Note: the PDK is modified. The flow below ran on IHP SG13G2 with a modified .lib file, in which the cells' delays, pin capacitances and power were randomly rescaled. The results are therefore not those of the original IHP SG13G2. The other PDK files (.lef, .gds, wire RC) are unchanged.

==> config.mk <==
export PLATFORM = ihp-sg13g2
export DESIGN_NAME = dsa_mem_arbiter
export DESIGN_NICKNAME = d
export VERILOG_FILES = /design/src/rtl/dsa_mem_arbiter.sv
export SDC_FILE = /design/constraint.sdc
export NUM_CORES = 1
export LEC_CHECK = 0
export BUFFER_PORTS_ARGS = -buffer_cell sg13g2_buf_2
export CAP_MARGIN = 20
export CELL_PAD_IN_SITES_DETAIL_PLACEMENT = 0
export CELL_PAD_IN_SITES_GLOBAL_PLACEMENT = 2
export CORE_MARGIN = 17
export CORE_UTILIZATION = 27
export CTS_BUF_LIST = sg13g2_buf_8
export CTS_CLUSTER_DIAMETER = 80
export DETAILED_ROUTE_END_ITERATION = 8
export LIB_FILES = /design/modified/sg13g2_stdcell_typ_1p20V_25C.lib
export PLACE_DENSITY = 0.91
export SLEW_MARGIN = 20
export SYNTH_ARGS = -nofsm -noshare
export SYNTH_HDL_FRONTEND = slang
export SYNTH_SLANG_ARGS = --single-unit
==> constraint.sdc <==
create_clock -name clk -period 1.7 [get_ports clk]
set_input_delay 0.17 -clock clk [delete_from_list [all_inputs] [get_ports clk]]
set_output_delay 0.17 -clock clk [all_outputs]
set_load 0.01 [all_outputs]
==> src/rtl/dsa_mem_arbiter.sv <==
// dsa_mem_arbiter: single-port image BRAM arbiter for host, fetch and write-back.
// Define ARB_AGING_EN to promote long-waiting requesters above fixed priority.
module dsa_mem_arbiter #(
  parameter int AW         = 18,
  parameter int DW         = 8,
  parameter int RD_LATENCY = 1,
  parameter int LOCK_MAX   = 16,
  parameter int MAX_WAIT   = 32
) (
  input  logic            clk,
  input  logic            rst,
  input  logic [2:0]      req_i,
  input  logic [2:0]      we_i,
  input  logic [2:0]      lock_i,
  input  logic [3*AW-1:0] addr_i,
  input  logic [3*DW-1:0] wdata_i,
  output logic [2:0]      gnt_o,
  output logic [2:0]      rvalid_o,
  output logic [DW-1:0]   rdata_o,
  output logic            mem_en,
  output logic            mem_we,
  output logic [AW-1:0]   mem_addr,
  output logic [DW-1:0]   mem_wdata,
  input  logic [DW-1:0]   mem_rdata,
  output logic [1:0]      owner_o,
  output logic            busy_o
);

  localparam int CW = $clog2(LOCK_MAX + 1);

  typedef enum logic {ST_IDLE, ST_LOCKED} state_t;

  if (RD_LATENCY < 1 || RD_LATENCY > 4 || LOCK_MAX < 1 || MAX_WAIT < 1)
  begin : g_bad_cfg
    $error("dsa_mem_arbiter: illegal parameter set");
  end

  state_t          state, state_nxt;
  logic [1:0]      owner, owner_nxt;
  logic [CW-1:0]   lock_cnt, lock_cnt_nxt;
  logic [2:0]      gnt;
  logic            any_gnt;
  logic [1:0]      gid;
  logic            sel_we;
  logic            sel_lock;
  logic [AW-1:0]   sel_addr;
  logic [DW-1:0]   sel_wdata;
  logic [RD_LATENCY:0] pv;
  logic [1:0]      pid [RD_LATENCY+1];

`ifdef ARB_AGING_EN
  localparam int WW = $clog2(MAX_WAIT + 1);
  logic [WW-1:0] wait_cnt [3];
  logic [2:0]    aged;

  // Per-requester wait counters, saturating at the aging threshold
  always_ff @(posedge clk or posedge rst) begin
    if (rst) begin
      for (int k = 0; k < 3; k++) wait_cnt[k] <= '0;
    end else begin
      for (int k = 0; k < 3; k++) begin
        if (req_i[k] && !gnt[k]) begin
          if (wait_cnt[k] < WW'(MAX_WAIT))
            wait_cnt[k] <= wait_cnt[k] + 1'b1;
        end else begin
          wait_cnt[k] <= '0;
        end
      end
    end
  end

  // Requesters that have waited long enough to jump the fixed order
  always_comb begin
    for (int k = 0; k < 3; k++)
      aged[k] = req_i[k] && (wait_cnt[k] >= WW'(MAX_WAIT));
  end
`endif

  // Lock state, owner and burst beat count
  always_ff @(posedge clk or posedge rst) begin
    if (rst) begin
      state    <= ST_IDLE;
      owner    <= 2'd3;
      lock_cnt <= '0;
    end else begin
      state    <= state_nxt;
      owner    <= owner_nxt;
      lock_cnt <= lock_cnt_nxt;
    end
  end

  // Enter a lock on a locked grant; leave on drop, unlock or the LOCK_MAX-th beat
  always_comb begin
    state_nxt    = state;
    owner_nxt    = owner;
    lock_cnt_nxt = lock_cnt;
    case (state)
      ST_IDLE: begin
        if (any_gnt && sel_lock && LOCK_MAX > 1) begin
          state_nxt    = ST_LOCKED;
          owner_nxt    = gid;
          lock_cnt_nxt = CW'(1);
        end
      end
      ST_LOCKED: begin
        if (!any_gnt || !sel_lock ||
            lock_cnt == CW'(LOCK_MAX - 1)) begin
          state_nxt    = ST_IDLE;
          owner_nxt    = 2'd3;
          lock_cnt_nxt = '0;
        end else begin
          lock_cnt_nxt = lock_cnt + 1'b1;
        end
      end
      default: begin
        state_nxt    = ST_IDLE;
        owner_nxt    = 2'd3;
        lock_cnt_nxt = '0;
      end
    endcase
  end

  // Grant: owner only while locked, else aged-first then host > wb > fetch
  always_comb begin
    gnt = '0;
    if (!rst) begin
      if (state == ST_LOCKED) begin
        case (owner)
          2'd0:    gnt[0] = req_i[0];
          2'd1:    gnt[1] = req_i[1];
          2'd2:    gnt[2] = req_i[2];
          default: gnt    = '0;
        endcase
      end else begin
`ifdef ARB_AGING_EN
        if (|aged) begin
          if (aged[0])      gnt = 3'b001;
          else if (aged[1]) gnt = 3'b010;
          else              gnt = 3'b100;
        end else
`endif
        if (req_i[0])      gnt = 3'b001;
        else if (req_i[2]) gnt = 3'b100;
        else if (req_i[1]) gnt = 3'b010;
      end
    end
  end

  // Route the granted requester's command fields
  always_comb begin
    any_gnt = |gnt;
    gid     = gnt[0] ? 2'd0 : (gnt[1] ? 2'd1 : 2'd2);
    case (gid)
      2'd0: begin
        sel_we    = we_i[0];
        sel_lock  = lock_i[0];
        sel_addr  = addr_i[0 +: AW];
        sel_wdata = wdata_i[0 +: DW];
      end
      2'd1: begin
        sel_we    = we_i[1];
        sel_lock  = lock_i[1];
        sel_addr  = addr_i[AW +: AW];
        sel_wdata = wdata_i[DW +: DW];
      end
      default: begin
        sel_we    = we_i[2];
        sel_lock  = lock_i[2];
        sel_addr  = addr_i[2*AW +: AW];
        sel_wdata = wdata_i[2*DW +: DW];
      end
    endcase
  end

  // Registered memory command; address/data hold on idle cycles
  always_ff @(posedge clk or posedge rst) begin
    if (rst) begin
      mem_en    <= 1'b0;
      mem_we    <= 1'b0;
      mem_addr  <= '0;
      mem_wdata <= '0;
    end else begin
      mem_en <= any_gnt;
      mem_we <= any_gnt & sel_we;
      if (any_gnt) begin
        mem_addr  <= sel_addr;
        mem_wdata <= sel_wdata;
      end
    end
  end

  // Read-return tracker aligned with the fixed BRAM latency
  always_ff @(posedge clk or posedge rst) begin
    if (rst) begin
      pv <= '0;
      for (int i = 0; i <= RD_LATENCY; i++) pid[i] <= 2'd0;
    end else begin
      pv[0]  <= any_gnt & ~sel_we;
      pid[0] <= gid;
      for (int i = 1; i <= RD_LATENCY; i++) begin
        pv[i]  <= pv[i-1];
        pid[i] <= pid[i-1];
      end
    end
  end

  // Steer read-valid to the requester that issued the emerging read
  always_comb begin
    rvalid_o = '0;
    if (pv[RD_LATENCY]) begin
      case (pid[RD_LATENCY])
        2'd0:    rvalid_o = 3'b001;
        2'd1:    rvalid_o = 3'b010;
        2'd2:    rvalid_o = 3'b100;
        default: rvalid_o = '0;
      endcase
    end
  end

  assign gnt_o   = gnt;
  assign rdata_o = mem_rdata;
  assign owner_o = owner;
  assign busy_o  = mem_en | (|pv);

endmodule
==> ihp-sg13g2_excerpts/config.mk <==
# Some lines of ihp-sg13g2/config.mk
# A value set with ?= is a default, which the design's own settings replace.
export DONT_USE_CELLS += \
sg13g2_lgcp_1 \
sg13g2_sighold \
sg13g2_slgcp_1 \
sg13g2_dfrbp_2
export CORE_MARGIN ?= 17.5
export PLACE_DENSITY ?= 0.65
export MIN_ROUTING_LAYER    ?= Metal2
export MAX_ROUTING_LAYER    ?= Metal5
==> ihp-sg13g2_excerpts/tech.lef <==
# Some lines of ihp-sg13g2/lef/sg13g2_tech.lef
LAYER Metal2
  TYPE ROUTING ;
  DIRECTION VERTICAL ;
  PITCH 0.48 ;
  WIDTH 0.20 ;
END Metal2
LAYER Metal3
  TYPE ROUTING ;
  DIRECTION HORIZONTAL ;
  PITCH 0.42 ;
  WIDTH 0.20 ;
END Metal3
LAYER Metal4
  TYPE ROUTING ;
  DIRECTION VERTICAL ;
  PITCH 0.48 ;
  WIDTH 0.20 ;
END Metal4
LAYER Metal5
  TYPE ROUTING ;
  DIRECTION HORIZONTAL ;
  PITCH 0.42 ;
  WIDTH 0.20 ;
END Metal5
# Some lines of ihp-sg13g2/lef/sg13g2_stdcell.lef
SITE CoreSite
  CLASS CORE ;
  SIZE 0.48 BY 3.78 ;
END CoreSite
==> ihp-sg13g2_excerpts/setRC.tcl <==
# Some lines of ihp-sg13g2/setRC.tcl
# kohm/um and pF/um, for estimates until the routed wires are extracted.
set_layer_rc -layer Metal2 -resistance 2.53519E-03 -capacitance 1.69121E-04
set_layer_rc -layer Metal3 -resistance 1.54329E-03 -capacitance 1.82832E-04
set_layer_rc -layer Metal4 -resistance 6.31424E-04 -capacitance 1.66454E-04
set_layer_rc -layer Metal5 -resistance 6.84051E-04 -capacitance 8.57431E-05
set_wire_rc -signal -resistance 2.07259E-03 -capacitance 1.73072E-04
set_wire_rc -clock -resistance 2.48603E-03 -capacitance 1.44812E-04
==> ihp-sg13g2_excerpts/modified/cells.lib <==
/* modified .lib (not the original values) */
/* Excerpt of the modified library that the flow read. It holds, for a selection of cell families,
   the type with the most instances after synthesis (run 1). It also covers part of the worst setup
   path after layout (run 1). Some of that path's arcs have their delay table, with only the index
   points near the path's slews and loads. Of an arc's conditions, only those that set its delay on
   the path are kept. The other tables are samples, cut to their first index points. Other cells,
   attributes and tables are omitted. */
/* /design/modified/sg13g2_stdcell_typ_1p20V_25C.lib (modified) */
library (sg13g2_stdcell_typ_1p20V_25C) {
  delay_model : table_lookup;
  capacitive_load_unit (1,pf);
  leakage_power_unit : "1pW";
  time_unit : "1ns";
  voltage_unit : "1V";
  nom_voltage : 1.2;
  power_lut_template (POWER_7x7ds1) {
    variable_1 : input_transition_time;
    variable_2 : total_output_net_capacitance;
  }
  lu_table_template (TIMING_DELAY_7x7ds1) {
    variable_1 : input_net_transition;
    variable_2 : total_output_net_capacitance;
  }
  power_lut_template (passive_POWER_7x1ds1) {
    variable_1 : input_transition_time;
  }
  cell (sg13g2_a22oi_1) {
    area : 10.8486;
    cell_leakage_power : 352.717;
    pin (Y) {
      direction : "output";
      function : "!((A1*A2)+(B1*B2))";
      timing () {
        related_pin : "A1";
        timing_sense : negative_unate;
        timing_type : combinational;
        cell_rise (TIMING_DELAY_7x7ds1) {
          index_1 ("0.0186, 0.0966");
          index_2 ("0.001, 0.0234");
          values ( \
            "0.0308229, 0.105763", \
            "0.046756, 0.124748" \
          );
        }
      }
      internal_power () {
        related_pin : "B2";
        rise_power (POWER_7x7ds1) {
          index_1 ("0.0186, 0.0966");
          index_2 ("0.001, 0.0234, 0.039");
          values ( \
            "0.00225358, 0.00246638, 0.0024561", \
            "0.00202296, 0.00226946, 0.00232207" \
          );
        }
      }
    }
    pin (A1) {
      direction : "input";
      capacitance : 0.00428298;
    }
    pin (A2) {
      direction : "input";
      capacitance : 0.00427205;
    }
    pin (B1) {
      direction : "input";
      capacitance : 0.00419226;
    }
    pin (B2) {
      direction : "input";
      capacitance : 0.00416124;
    }
  }
  cell (sg13g2_and2_1) {
    area : 9.072;
    cell_leakage_power : 205.039;
    pin (X) {
      direction : "output";
      function : "(A*B)";
      timing () {
        related_pin : "A";
        timing_sense : positive_unate;
        timing_type : combinational;
        cell_rise (TIMING_DELAY_7x7ds1) {
          index_1 ("0.0186, 0.0966, 0.174");
          index_2 ("0.001, 0.0234, 0.039");
          values ( \
            "0.0417674, 0.0851017, 0.112635", \
            "0.0620469, 0.105994, 0.133479", \
            "0.0753549, 0.119823, 0.14745" \
          );
        }
      }
    }
    pin (A) {
      direction : "input";
      capacitance : 0.00239001;
    }
    pin (B) {
      direction : "input";
      capacitance : 0.00238395;
    }
  }
  cell (sg13g2_buf_1) {
    area : 7.2576;
    cell_leakage_power : 157.753;
    pin (X) {
      direction : "output";
      function : "A";
    }
    pin (A) {
      direction : "input";
      capacitance : 0.00291977;
    }
  }
  cell (sg13g2_buf_2) {
    area : 9.072;
    pin (X) {
      direction : "output";
      function : "A";
      timing () {
        related_pin : "A";
        timing_sense : positive_unate;
        timing_type : combinational;
        cell_rise (TIMING_DELAY_7x7ds1) {
          index_1 ("0.0186, 0.0966");
          index_2 ("0.001, 0.0468");
          values ( \
            "0.0381264, 0.0858174", \
            "0.0635857, 0.112012" \
          );
        }
      }
    }
    pin (A) {
      direction : "input";
      capacitance : 0.00337885;
    }
  }
  cell (sg13g2_dfrbpq_1) {
    area : 48.9888;
    cell_leakage_power : 740.248;
    pin (Q) {
      direction : "output";
      function : "IQ";
      timing () {
        related_pin : "CLK";
        timing_sense : non_unate;
        timing_type : rising_edge;
        cell_rise (TIMING_DELAY_7x7ds1) {
          index_1 ("0.0186, 0.0966, 0.174");
          index_2 ("0.001, 0.0234");
          values ( \
            "0.137555, 0.194969", \
            "0.170617, 0.228538", \
            "0.193206, 0.25102" \
          );
        }
      }
    }
    pin (CLK) {
      direction : "input";
      capacitance : 0.00379446;
      internal_power () {
        rise_power (passive_POWER_7x1ds1) {
          index_1 ("0.0186, 0.0966");
          values ( \
            "0.0055234, 0.00533025" \
          );
        }
      }
    }
    pin (D) {
      direction : "input";
      capacitance : 0.00194488;
    }
    pin (RESET_B) {
      direction : "input";
      capacitance : 0.00696872;
    }
    ff (IQ,IQN) {
      clear : "RESET_B'";
      clocked_on : "CLK";
      next_state : "D";
    }
  }
  cell (sg13g2_inv_1) {
    area : 5.4432;
    cell_leakage_power : 158.768;
    pin (Y) {
      direction : "output";
      function : "!(A)";
      timing () {
        related_pin : "A";
        timing_sense : negative_unate;
        timing_type : combinational;
        cell_rise (TIMING_DELAY_7x7ds1) {
          index_1 ("0.0186, 0.0966, 0.174");
          index_2 ("0.001, 0.0234, 0.039");
          values ( \
            "0.0152179, 0.0628237, 0.0948214", \
            "0.0294767, 0.0942605, 0.127533", \
            "0.0365999, 0.119162, 0.156315" \
          );
        }
      }
    }
    pin (A) {
      direction : "input";
      capacitance : 0.00289612;
    }
  }
  cell (sg13g2_mux2_1) {
    area : 18.144;
    cell_leakage_power : 288.217;
    pin (X) {
      direction : "output";
      function : "(!S*A0)+(S*A1)";
      timing () {
        related_pin : "A0";
        timing_sense : positive_unate;
        timing_type : combinational;
        cell_rise (TIMING_DELAY_7x7ds1) {
          index_1 ("0.0186, 0.0966, 0.174");
          index_2 ("0.001, 0.0234");
          values ( \
            "0.043547, 0.0824729", \
            "0.0631221, 0.102231", \
            "0.0764428, 0.116044" \
          );
        }
      }
    }
    pin (A0) {
      direction : "input";
      capacitance : 0.00325324;
    }
    pin (A1) {
      direction : "input";
      capacitance : 0.00337499;
    }
    pin (S) {
      direction : "input";
      capacitance : 0.00590886;
    }
  }
  cell (sg13g2_nand2_1) {
    area : 7.2576;
    cell_leakage_power : 95.8698;
    pin (Y) {
      direction : "output";
      function : "!(A*B)";
    }
    pin (A) {
      direction : "input";
      capacitance : 0.0034054;
    }
    pin (B) {
      direction : "input";
      capacitance : 0.00351418;
    }
  }
  cell (sg13g2_nand3_1) {
    area : 9.072;
    pin (Y) {
      direction : "output";
      function : "!(A*B*C)";
      timing () {
        related_pin : "C";
        timing_sense : negative_unate;
        timing_type : combinational;
        cell_fall (TIMING_DELAY_7x7ds1) {
          index_1 ("0.0186, 0.0966, 0.174");
          index_2 ("0.001, 0.0234, 0.039, 0.0648");
          values ( \
            "0.0320046, 0.107807, 0.159848, 0.245988", \
            "0.04642, 0.125307, 0.177627, 0.263832", \
            "0.0559378, 0.140102, 0.193112, 0.279508" \
          );
        }
      }
    }
    pin (A) {
      direction : "input";
      capacitance : 0.00339813;
    }
    pin (B) {
      direction : "input";
      capacitance : 0.0035512;
    }
    pin (C) {
      direction : "input";
      capacitance : 0.00351542;
    }
  }
  cell (sg13g2_nor2_1) {
    area : 7.2576;
    cell_leakage_power : 121.068;
    pin (Y) {
      direction : "output";
      function : "!(A+B)";
      timing () {
        related_pin : "A";
        timing_sense : negative_unate;
        timing_type : combinational;
        cell_rise (TIMING_DELAY_7x7ds1) {
          index_1 ("0.0186, 0.0966");
          index_2 ("0.001, 0.0234");
          values ( \
            "0.029783, 0.122771", \
            "0.0465835, 0.144868" \
          );
        }
      }
    }
    pin (A) {
      direction : "input";
      capacitance : 0.00294946;
    }
    pin (B) {
      direction : "input";
      capacitance : 0.00283149;
    }
  }
  cell (sg13g2_o21ai_1) {
    area : 9.072;
    cell_leakage_power : 189.96;
    pin (Y) {
      direction : "output";
      function : "!((A1+A2)*B1)";
      timing () {
        related_pin : "B1";
        timing_sense : negative_unate;
        timing_type : combinational;
        when : "(!A1 * A2)";
        cell_rise (TIMING_DELAY_7x7ds1) {
          index_1 ("0.0186, 0.0966, 0.174");
          index_2 ("0.001, 0.0234");
          values ( \
            "0.0259492, 0.102824", \
            "0.0494921, 0.145783", \
            "0.0618872, 0.181616" \
          );
        }
      }
      internal_power () {
        related_pin : "B1";
        rise_power (POWER_7x7ds1) {
          index_1 ("0.0186, 0.0966");
          index_2 ("0.001, 0.0234, 0.039");
          values ( \
            "0.00107021, 0.00139475, 0.00138993", \
            "0.000973288, 0.00124559, 0.00127022" \
          );
        }
      }
    }
    pin (A1) {
      direction : "input";
      capacitance : 0.00350641;
    }
    pin (A2) {
      direction : "input";
      capacitance : 0.00347422;
    }
    pin (B1) {
      direction : "input";
      capacitance : 0.00333802;
    }
  }
  cell (sg13g2_or4_1) {
    area : 14.5152;
    cell_leakage_power : 168.788;
    pin (X) {
      direction : "output";
      function : "(A+B+C+D)";
      timing () {
        related_pin : "A";
        timing_sense : positive_unate;
        timing_type : combinational;
        cell_rise (TIMING_DELAY_7x7ds1) {
          index_1 ("0.0186, 0.0966, 0.174");
          index_2 ("0.001, 0.0234");
          values ( \
            "0.0520135, 0.105637", \
            "0.0851851, 0.138691", \
            "0.108107, 0.162564" \
          );
        }
      }
    }
    pin (A) {
      direction : "input";
      capacitance : 0.00305366;
    }
    pin (B) {
      direction : "input";
      capacitance : 0.00294664;
    }
    pin (C) {
      direction : "input";
      capacitance : 0.00290798;
    }
    pin (D) {
      direction : "input";
      capacitance : 0.0028111;
    }
  }
  cell (sg13g2_xor2_1) {
    area : 14.5152;
    cell_leakage_power : 282.77;
    pin (X) {
      direction : "output";
      function : "(A^B)";
      timing () {
        related_pin : "A";
        timing_sense : non_unate;
        timing_type : combinational;
        cell_rise (TIMING_DELAY_7x7ds1) {
          index_1 ("0.0186, 0.0966");
          index_2 ("0.001, 0.0234");
          values ( \
            "0.046981, 0.152534", \
            "0.0698717, 0.179014" \
          );
        }
      }
    }
    pin (A) {
      direction : "input";
      capacitance : 0.0064347;
    }
    pin (B) {
      direction : "input";
      capacitance : 0.00575188;
    }
  }
}
The following results are with the modified .lib, not the original.
The excerpt's cells in the synthesized netlist (run 1)
{ "synth_cell_usage": {"columns": ["cell", "n", "area_um2"], "rows": [
  ["dfrbpq_1", 42, 2057.5],
  ["a22oi_1", 37, 401.4],
  ["o21ai_1", 28, 254.0],
  ["inv_1", 27, 147.0],
  ["buf_1", 22, 159.7],
  ["nor2_1", 14, 101.6],
  ["and2_1", 12, 108.9],
  ["nand2_1", 5, 36.3],
  ["buf_2", 4, 36.3],
  ["mux2_1", 3, 54.4],
  ["nand3_1", 3, 27.2],
  ["or4_1", 2, 29.0],
  ["xor2_1", 2, 29.0],
  ["other types (12)", 39, 422.8],
  ["all cells", 240, 3865.1]
]} }

Worst setup path after layout (run 1), arc by arc
With extracted wires. A load is pins plus wire; the timer also models wire resistance, so a delay can differ from the table's value at that load.
{ "layout_launch": {"path_type": "register -> output", "launch_clock_arrival_ns": 0.1192} }
{ "layout_arcs": {"columns": ["cell", "pins", "edges", "wire_delay_in_ns", "in_slew_ns", "output_load_pF", "arc_delay_ns"], "rows": [
  ["dfrbpq_1", "CLK to Q", "rise to rise", 0.0000, 0.0202, 0.0080, 0.1562],
  ["buf_1", "A to X", "rise to rise", 0.0000, 0.0375, 0.0329, 0.1019],
  ["buf_1", "A to X", "rise to rise", 0.0003, 0.0950, 0.0294, 0.1122],
  ["nand3b_1", "C to Y", "rise to fall", 0.0002, 0.0857, 0.0048, 0.0592],
  ["o21ai_1", "B1 to Y", "fall to rise", 0.0000, 0.0398, 0.0039, 0.0429],
  ["nand3_1", "C to Y", "rise to fall", 0.0000, 0.0779, 0.0311, 0.1464],
  ["buf_1", "A to X", "fall to fall", 0.0007, 0.1544, 0.0272, 0.1131],
  ["buf_1", "A to X", "fall to fall", 0.0004, 0.0621, 0.0210, 0.0821],
  ["buf_1", "A to X", "fall to fall", 0.0003, 0.0500, 0.0405, 0.1083],
  ["inv_1", "A to Y", "fall to rise", 0.0007, 0.0886, 0.0041, 0.0367],
  ["buf_2", "A to X", "rise to rise", 0.0000, 0.0281, 0.0138, 0.0546]
]} }
{ "layout_path_end": {"t_arrival_ns": 1.1357, "t_required_ns": 1.5300, "setup_slack_ns": 0.3943} }

The following results are with the modified .lib, not the original.
==> results of run 1 <==
-- layout make-up --
cell class / instances / area [um^2]
Sequential cell: 42 / 2060
Fill cell: 916 / 8700
Inverter: 28 / 154
Clock buffer: 9 / 212
Timing Repair Buffer: 153 / 1340
Multi-Input combinational cell: 144 / 1460
Clock inverter: 6 / 32.7
-- worst max path at each step --
stage,depth (start not counted),endpoint
CTS,10,gnt_o[2]
floorplan,7,owner_o[0]
detailed placement,7,lock_cnt[3]
global route,10,gnt_o[2]
global placement,7,lock_cnt[2]
finish,10,gnt_o[2]
-- flip-flops by register name, indices dropped and copies added (netlist names) --
| name | count |
|---|---|
| owner_o | 2 |
| lock_cnt | 5 |
| pid | 4 |
| state | 1 |
| pv | 2 |
| mem_we | 1 |
| mem_wdata | 8 |
| mem_addr | 18 |
| mem_en | 1 |
-- cell usage after synthesis --
cell      number
nand4_1        1
or2_1          2
nand3b_1       1
inv_1         27
mux2_1         3
nor3_1         2
a22oi_1       37
buf_1         22
buf_2          4
a221oi_1       9
nand2_1        5
dfrbpq_1      42
a21oi_1       13
or3_1          2
nor2b_1        3
and2_1        12
nand3_1        3
inv_2          1
nand2b_1       3
xor2_1         2
nor2_1        14
o21ai_1       28
or4_1          2
xnor2_1        1
and3_1         1
-- through the flow --
step,util,area [um^2]
after global routing,0.377,5250
after floorplan,-,3870
after CTS,0.377,5250
after detailed placement,0.359,5010
after global placement,0.359,5010
final,0.377,5250
-- kinds of logic after synthesis --
logic type / synth area share
multiplexers: 0.0141
XOR/XNOR: 0.0113
AND/OR/NAND/NOR: 0.118
flip-flops: 0.532
AO/OA/AOI/OAI: 0.234
buffers and inverters: 0.0906
-- layer usage --
metal   vias to the layer above  GRT usage  share of wire
Metal1                     1153          -              -
Metal2                      963      0.147           0.50
Metal3                       35      0.105           0.48
Metal4                        0    0.00136          0.019
Metal5                        -          0              0
-- power breakdown --
group / internal [W] / total [W] / switching [W]
combinational: 0.000195 / 0.000549 / 0.000354
clock: 0.000283 / 0.000598 / 0.000314
sequential: 0.000805 / 0.000894 / 0.0000888
total: 0.00128 / 0.00204 / 0.000756
-- placed cells by master (no fill, tap or decap) --
cell	Yosys	final
nor3_1	2	2
buf_8	0	9
xnor2_1	1	1
or4_1	2	2
a21oi_1	13	13
nand2_1	5	5
mux2_1	3	3
and2_1	12	12
nand2b_1	3	3
nand4_1	1	1
or3_1	2	2
nand3b_1	1	1
buf_2	4	125
dfrbpq_1	42	42
inv_2	1	1
buf_1	22	28
nor2b_1	3	3
inv_1	27	33
o21ai_1	28	28
a221oi_1	9	9
and3_1	1	1
nor2_1	14	14
or2_1	2	2
nand3_1	3	3
xor2_1	2	2
a22oi_1	37	37
-- worst reg2reg max path, stage by stage, from the launching register on --
cell and delay [ps]:
dfrbpq_1 160, buf_1 100, inv_1 100, a21oi_1 90, a21oi_1 150, a221oi_1 310, or2_1 180, mux2_1 110
==> reports/results.tsv, run 1 <==
metric	value	unit
routed_wirelength	10800	um
fanout_violations	0	
seq_area_frac_synth	0.532	
skew	2.83	ps
rsz0062_at_grt	false	
synth_cell_types	25	
io_buffers	125	
cp_slowest_stage_delay	160	ps
crit_fanout	8	
synth.area.top_cells	dfrbpq_1, a22oi_1, o21ai_1	
critPathTopFamily	buffers and inverters	
finalSetupTns	0	ps
antenna_cells	0	
end_kind	output port	
metal4_length	201	um
setup_slack	394	ps
status	finished clean	
synth.cell_area	0.00387	mm^2
die-area	0.0236	mm^2
synth_top_cell_by_area	dfrbpq_1	
io_pins	142	
crit_start	state	
ir_drop	0.00509	V
drv_slew	0	
dp_slack	412	ps
rr_startpoint	state	
power.density	389	mW/mm^2
vias_per_cell	5.63	
synth.top_cell.area_share	0.532	
avgRoutedWirePerCell	28.3	um
synth_cells	240	
clk_latency	120	ps
hold-worst-slack	168	ps
syn_area_per_cell	16.1	um^2
cts_tree	done	
post-dp-hpwl	9130	um
gp_congestion	0.563	
ys_ff_latch	42	
drc	0	
drv_cap	0	
min_path_type	reg2reg	
fmax	766	MHz
period_share	0.768	
drtIter0Drc	105	
grt_pass1_wl	15900	um
postCtsResizedCells	0	
min_from	pid[3]	
metal2_length	5430	um
cts_setup_buffers	0	
cts_sinks	42	
critical_path_class	reg2out	
ys.warnings.count	1	
holdPathStages	0	
areaGrowthSynthToFinish	35.9	%
core	0.0139	mm^2
root_buffer	buf_8	
drive_above_1_share	0.353	
fin_cells	382	
clockBufferDepth	2	
cts_buffers	9	
relSlewSlack	0.861	
grt_pass1_vias	2312	
ff2ff_path_depth	7	
finalPower	0.00204	W
ant_nets	0	
nWellTaps	0	
crit_arrival	1140	ps
rows	31	
rrSetupSlack	410	ps
start_util	0.277	
die_w	154	um
crit_slowest_cell	dfrbpq_1	
dp.cells	367	
wl_metal3	5180	um
worstMarginPinSlew	349	ps
antenna_found_initial	0	
postCtsHoldBufs	0	
drt_pass1_iterations	4	
crit_top_cell	buf_1	
worst-path-buf-inv	7	
die_h	154	um
clkTransAtPathRegs	20	ps
overflow	0	
required	1530	ps
htreeDepth	3	
grt_max_degree	9	
final-hold-violation-count	0	
leakagePower	1340	nW
synth_nets	337	
start_kind	flop	
worstHoldEndpoint	pid[1]	
fin_crit	1310	ps
grt_usage	0.0622	
nNetsFinal	475	
cp_cell_sequence	buf_1 > buf_1 > nand3b_1 > o21ai_1 > nand3_1 > buf_1 > buf_1 > buf_1 > inv_1 > buf_2	
vias	2151	
setup_viol	0	
regToRegEndpoint	lock_cnt[3]	
Note: power is estimated with default switching activity, not from simulation.
==> run 2: changes to the inputs <==
Settings changed: ABC_AREA from default to 1.
Clock period 1.7 ns to 1.3 ns, I/O delays scaled along.
The following results are with the modified .lib, not the original.
==> run 2 against run 1 <==
  * Combinational power grew 20%
  * Die area rose by 3.5%
  * Wire length down 7.4%
  * Count of clock-buffer cells in the layout unchanged
  * Critical endpoint is now gnt_o[1]
==> reports/results.tsv, run 2 <==
metric	value	unit
synth.cell_area	0.00404	mm^2
ff2ff_path_depth	9	
vias_per_cell	5.10	
avgRoutedWirePerCell	24.1	um
setup_viol	0	
fmax	875	MHz
start_kind	flop	
overflow	0	
core	0.0143	mm^2
yosys-top-cells-count	nand2_1, a21oi_1, dfrbpq_1, inv_1, a22oi_1	
synth_nets	362	
die-area	0.0244	mm^2
worstMarginPinSlew	194	ps
synth.area.top_cells	dfrbpq_1, a21oi_1, nand2_1	
highest_layer	Metal4	
worst_setup_path_endpoint	gnt_o[1]	
post-dp-hpwl	8420	um
synth.top_cell.area_share	0.510	
syn_area_per_cell	15.2	um^2
root_buffer	buf_8	
drive_above_1_share	0.351	
critPathTopFamily	buffers and inverters	
final_cell_mix	buf_2, nand2_1, a21oi_1, dfrbpq_1, inv_1	
crit_fanout	8	
cts_tree	done	
die_w	156	um
htreeDepth	3	
nNetsFinal	509	
postCtsHoldBufs	0	
wl_metal3	4590	um
skew	1.40	ps
areaGrowthSynthToFinish	33.8	%
finalSetupTns	0	ps
synth_flop_cell	dfrbpq_1	
ant_nets	0	
period_share	0.879	
rsz0062_at_grt	false	
vias	2122	
ys.warnings.count	1	
largest_reg_flops	18	
rrSetupSlack	250	ps
final_common_cell	buf_2	
drv_cap	0	
metal4_length	84	um
fillers	950	
die_h	156	um
seq_area_frac_synth	0.510	
routed_wirelength	10000	um
end_kind	output port	
grt_pass1_vias	2293	
final-hold-violation-count	0	
dp.cells	401	
top_register	mem_addr	
clockBufferDepth	2	
fin_crit	1140	ps
relSlewSlack	0.923	
regToRegEndpoint	mem_wdata[7]	
drt_pass1_iterations	4	
ir_drop	0.0105	V
critical_path_class	reg2out	
regArea	0.00206	mm^2
grt_pass1_wl	14900	um
clk_latency	120	ps
io_pins	142	
cts_setup_buffers	0	
cts_buffers	9	
crit_start	state	
metal2_length	5330	um
synth_cells	265	
cp_cell_sequence	inv_4 > nand2_1 > nand3_1 > nor2b_2 > buf_1 > buf_1 > buf_2	
crit_top_cell	buf_1	
leakagePower	1360	nW
cp_num_cells	7	
io_buffers	125	
crit_slowest_cell	dfrbpq_1	
rr_startpoint	state	
hold-worst-slack	168	ps
cts_sinks	42	
rows	31	
min_path_type	reg2reg	
start_util	0.283	
antenna_cells	0	
drv_slew	0	
dp_slack	256	ps
synth_cell_types	27	
nWellTaps	0	
cp_slowest_stage_delay	240	ps
grt_usage	0.0553	
power.density	481	mW/mm^2
multi_input_area	0.00151	mm^2
clkTransAtPathRegs	20	ps
postCtsResizedCells	0	
crit_arrival	1010	ps
fin_cells	416	
antenna_found_initial	0	
post-synth-top-count-cell	nand2_1	
ys_ff_latch	42	
synth_top_cell_by_area	dfrbpq_1	
required	1170	ps
worst-path-buf-inv	4	
drtIter0Drc	68	
grt_max_degree	9	
reg.largest.list	mem_addr x18, mem_wdata x8, lock_cnt x5	
fanout_violations	0	
gp_congestion	0.577	
status	finished clean	
drc	0	
setup_slack	158	ps
## run 2: cell types whose count changed after synthesis, moves of 11 or more
cell	previous run	this run
and2_1	12	1
nand2_1	5	49
o21ai_1	28	2
a21oi_1	13	48
buf_1	22	9
## run 2: metal layers
layer | GRT usage | vias up
Metal5 | 0 | -
Metal4 | 0.000186 | 0
Metal3 | 0.0943 | 24
Metal2 | 0.130 | 888
Metal1 | - | 1210
## run 2: worst min-delay path by stage
stage | start | end | slack (ps) | depth (start not counted)
after floorplan | pid[2] | pid[0] | 160 | 0
after global placement | pid[2] | pid[0] | 160 | 0
after detailed placement | pid[2] | pid[0] | 160 | 0
after CTS | addr_i[53] | mem_addr[17] | 160 | 5
after global routing | addr_i[44] | mem_addr[8] | 160 | 4
final | pid[2] | pid[0] | 170 | 0
## run 2: final cells by class
class	count	area share
Clock buffer	9	0.0393
Clock inverter	6	0.00604
Inverter	35	0.0379
Multi-Input combinational cell	165	0.280
Sequential cell	42	0.381
Timing Repair Buffer	159	0.256
## run 2: where the power goes
part,switching (W),internal (W),total [W]
clock network,0.000409,0.000370,0.000780
logic,0.000410,0.000247,0.000657
registers,0.000114,0.00105,0.00116
## run 2: worst register-to-register path, stage delays in order (launching register included)
cell and delay [ps]:
dfrbpq_1 240, inv_4 60, nand2_1 30, nand3_1 70, nor2b_2 130, buf_1 140
buf_1 140, a22oi_1 50, a21oi_1 50, a21o_1 40
## run 2: kinds of logic (layout without fill, tap and decap cells)
group / count (synthesis) / count (layout) / synth area share
and+or+nand+nor: 79 / 79 / 0.161
DFF: 42 / 42 / 0.510
xor gates and xnor gates: 1 / 1 / 0.00359
AOI/OAI and AO/OA: 85 / 85 / 0.210
buffers and inverters: 58 / 209 / 0.116
## run 2: per-stage QoR
stage,total power (W),util,instance area (um^2)
finish,0.00260,0.378,5410
global route,0.00279,0.378,5410
CTS,0.00265,0.378,5410
detailed placement,0.00184,0.361,5160
global placement,0.00183,0.361,5160
floorplan,0.00151,-,4040
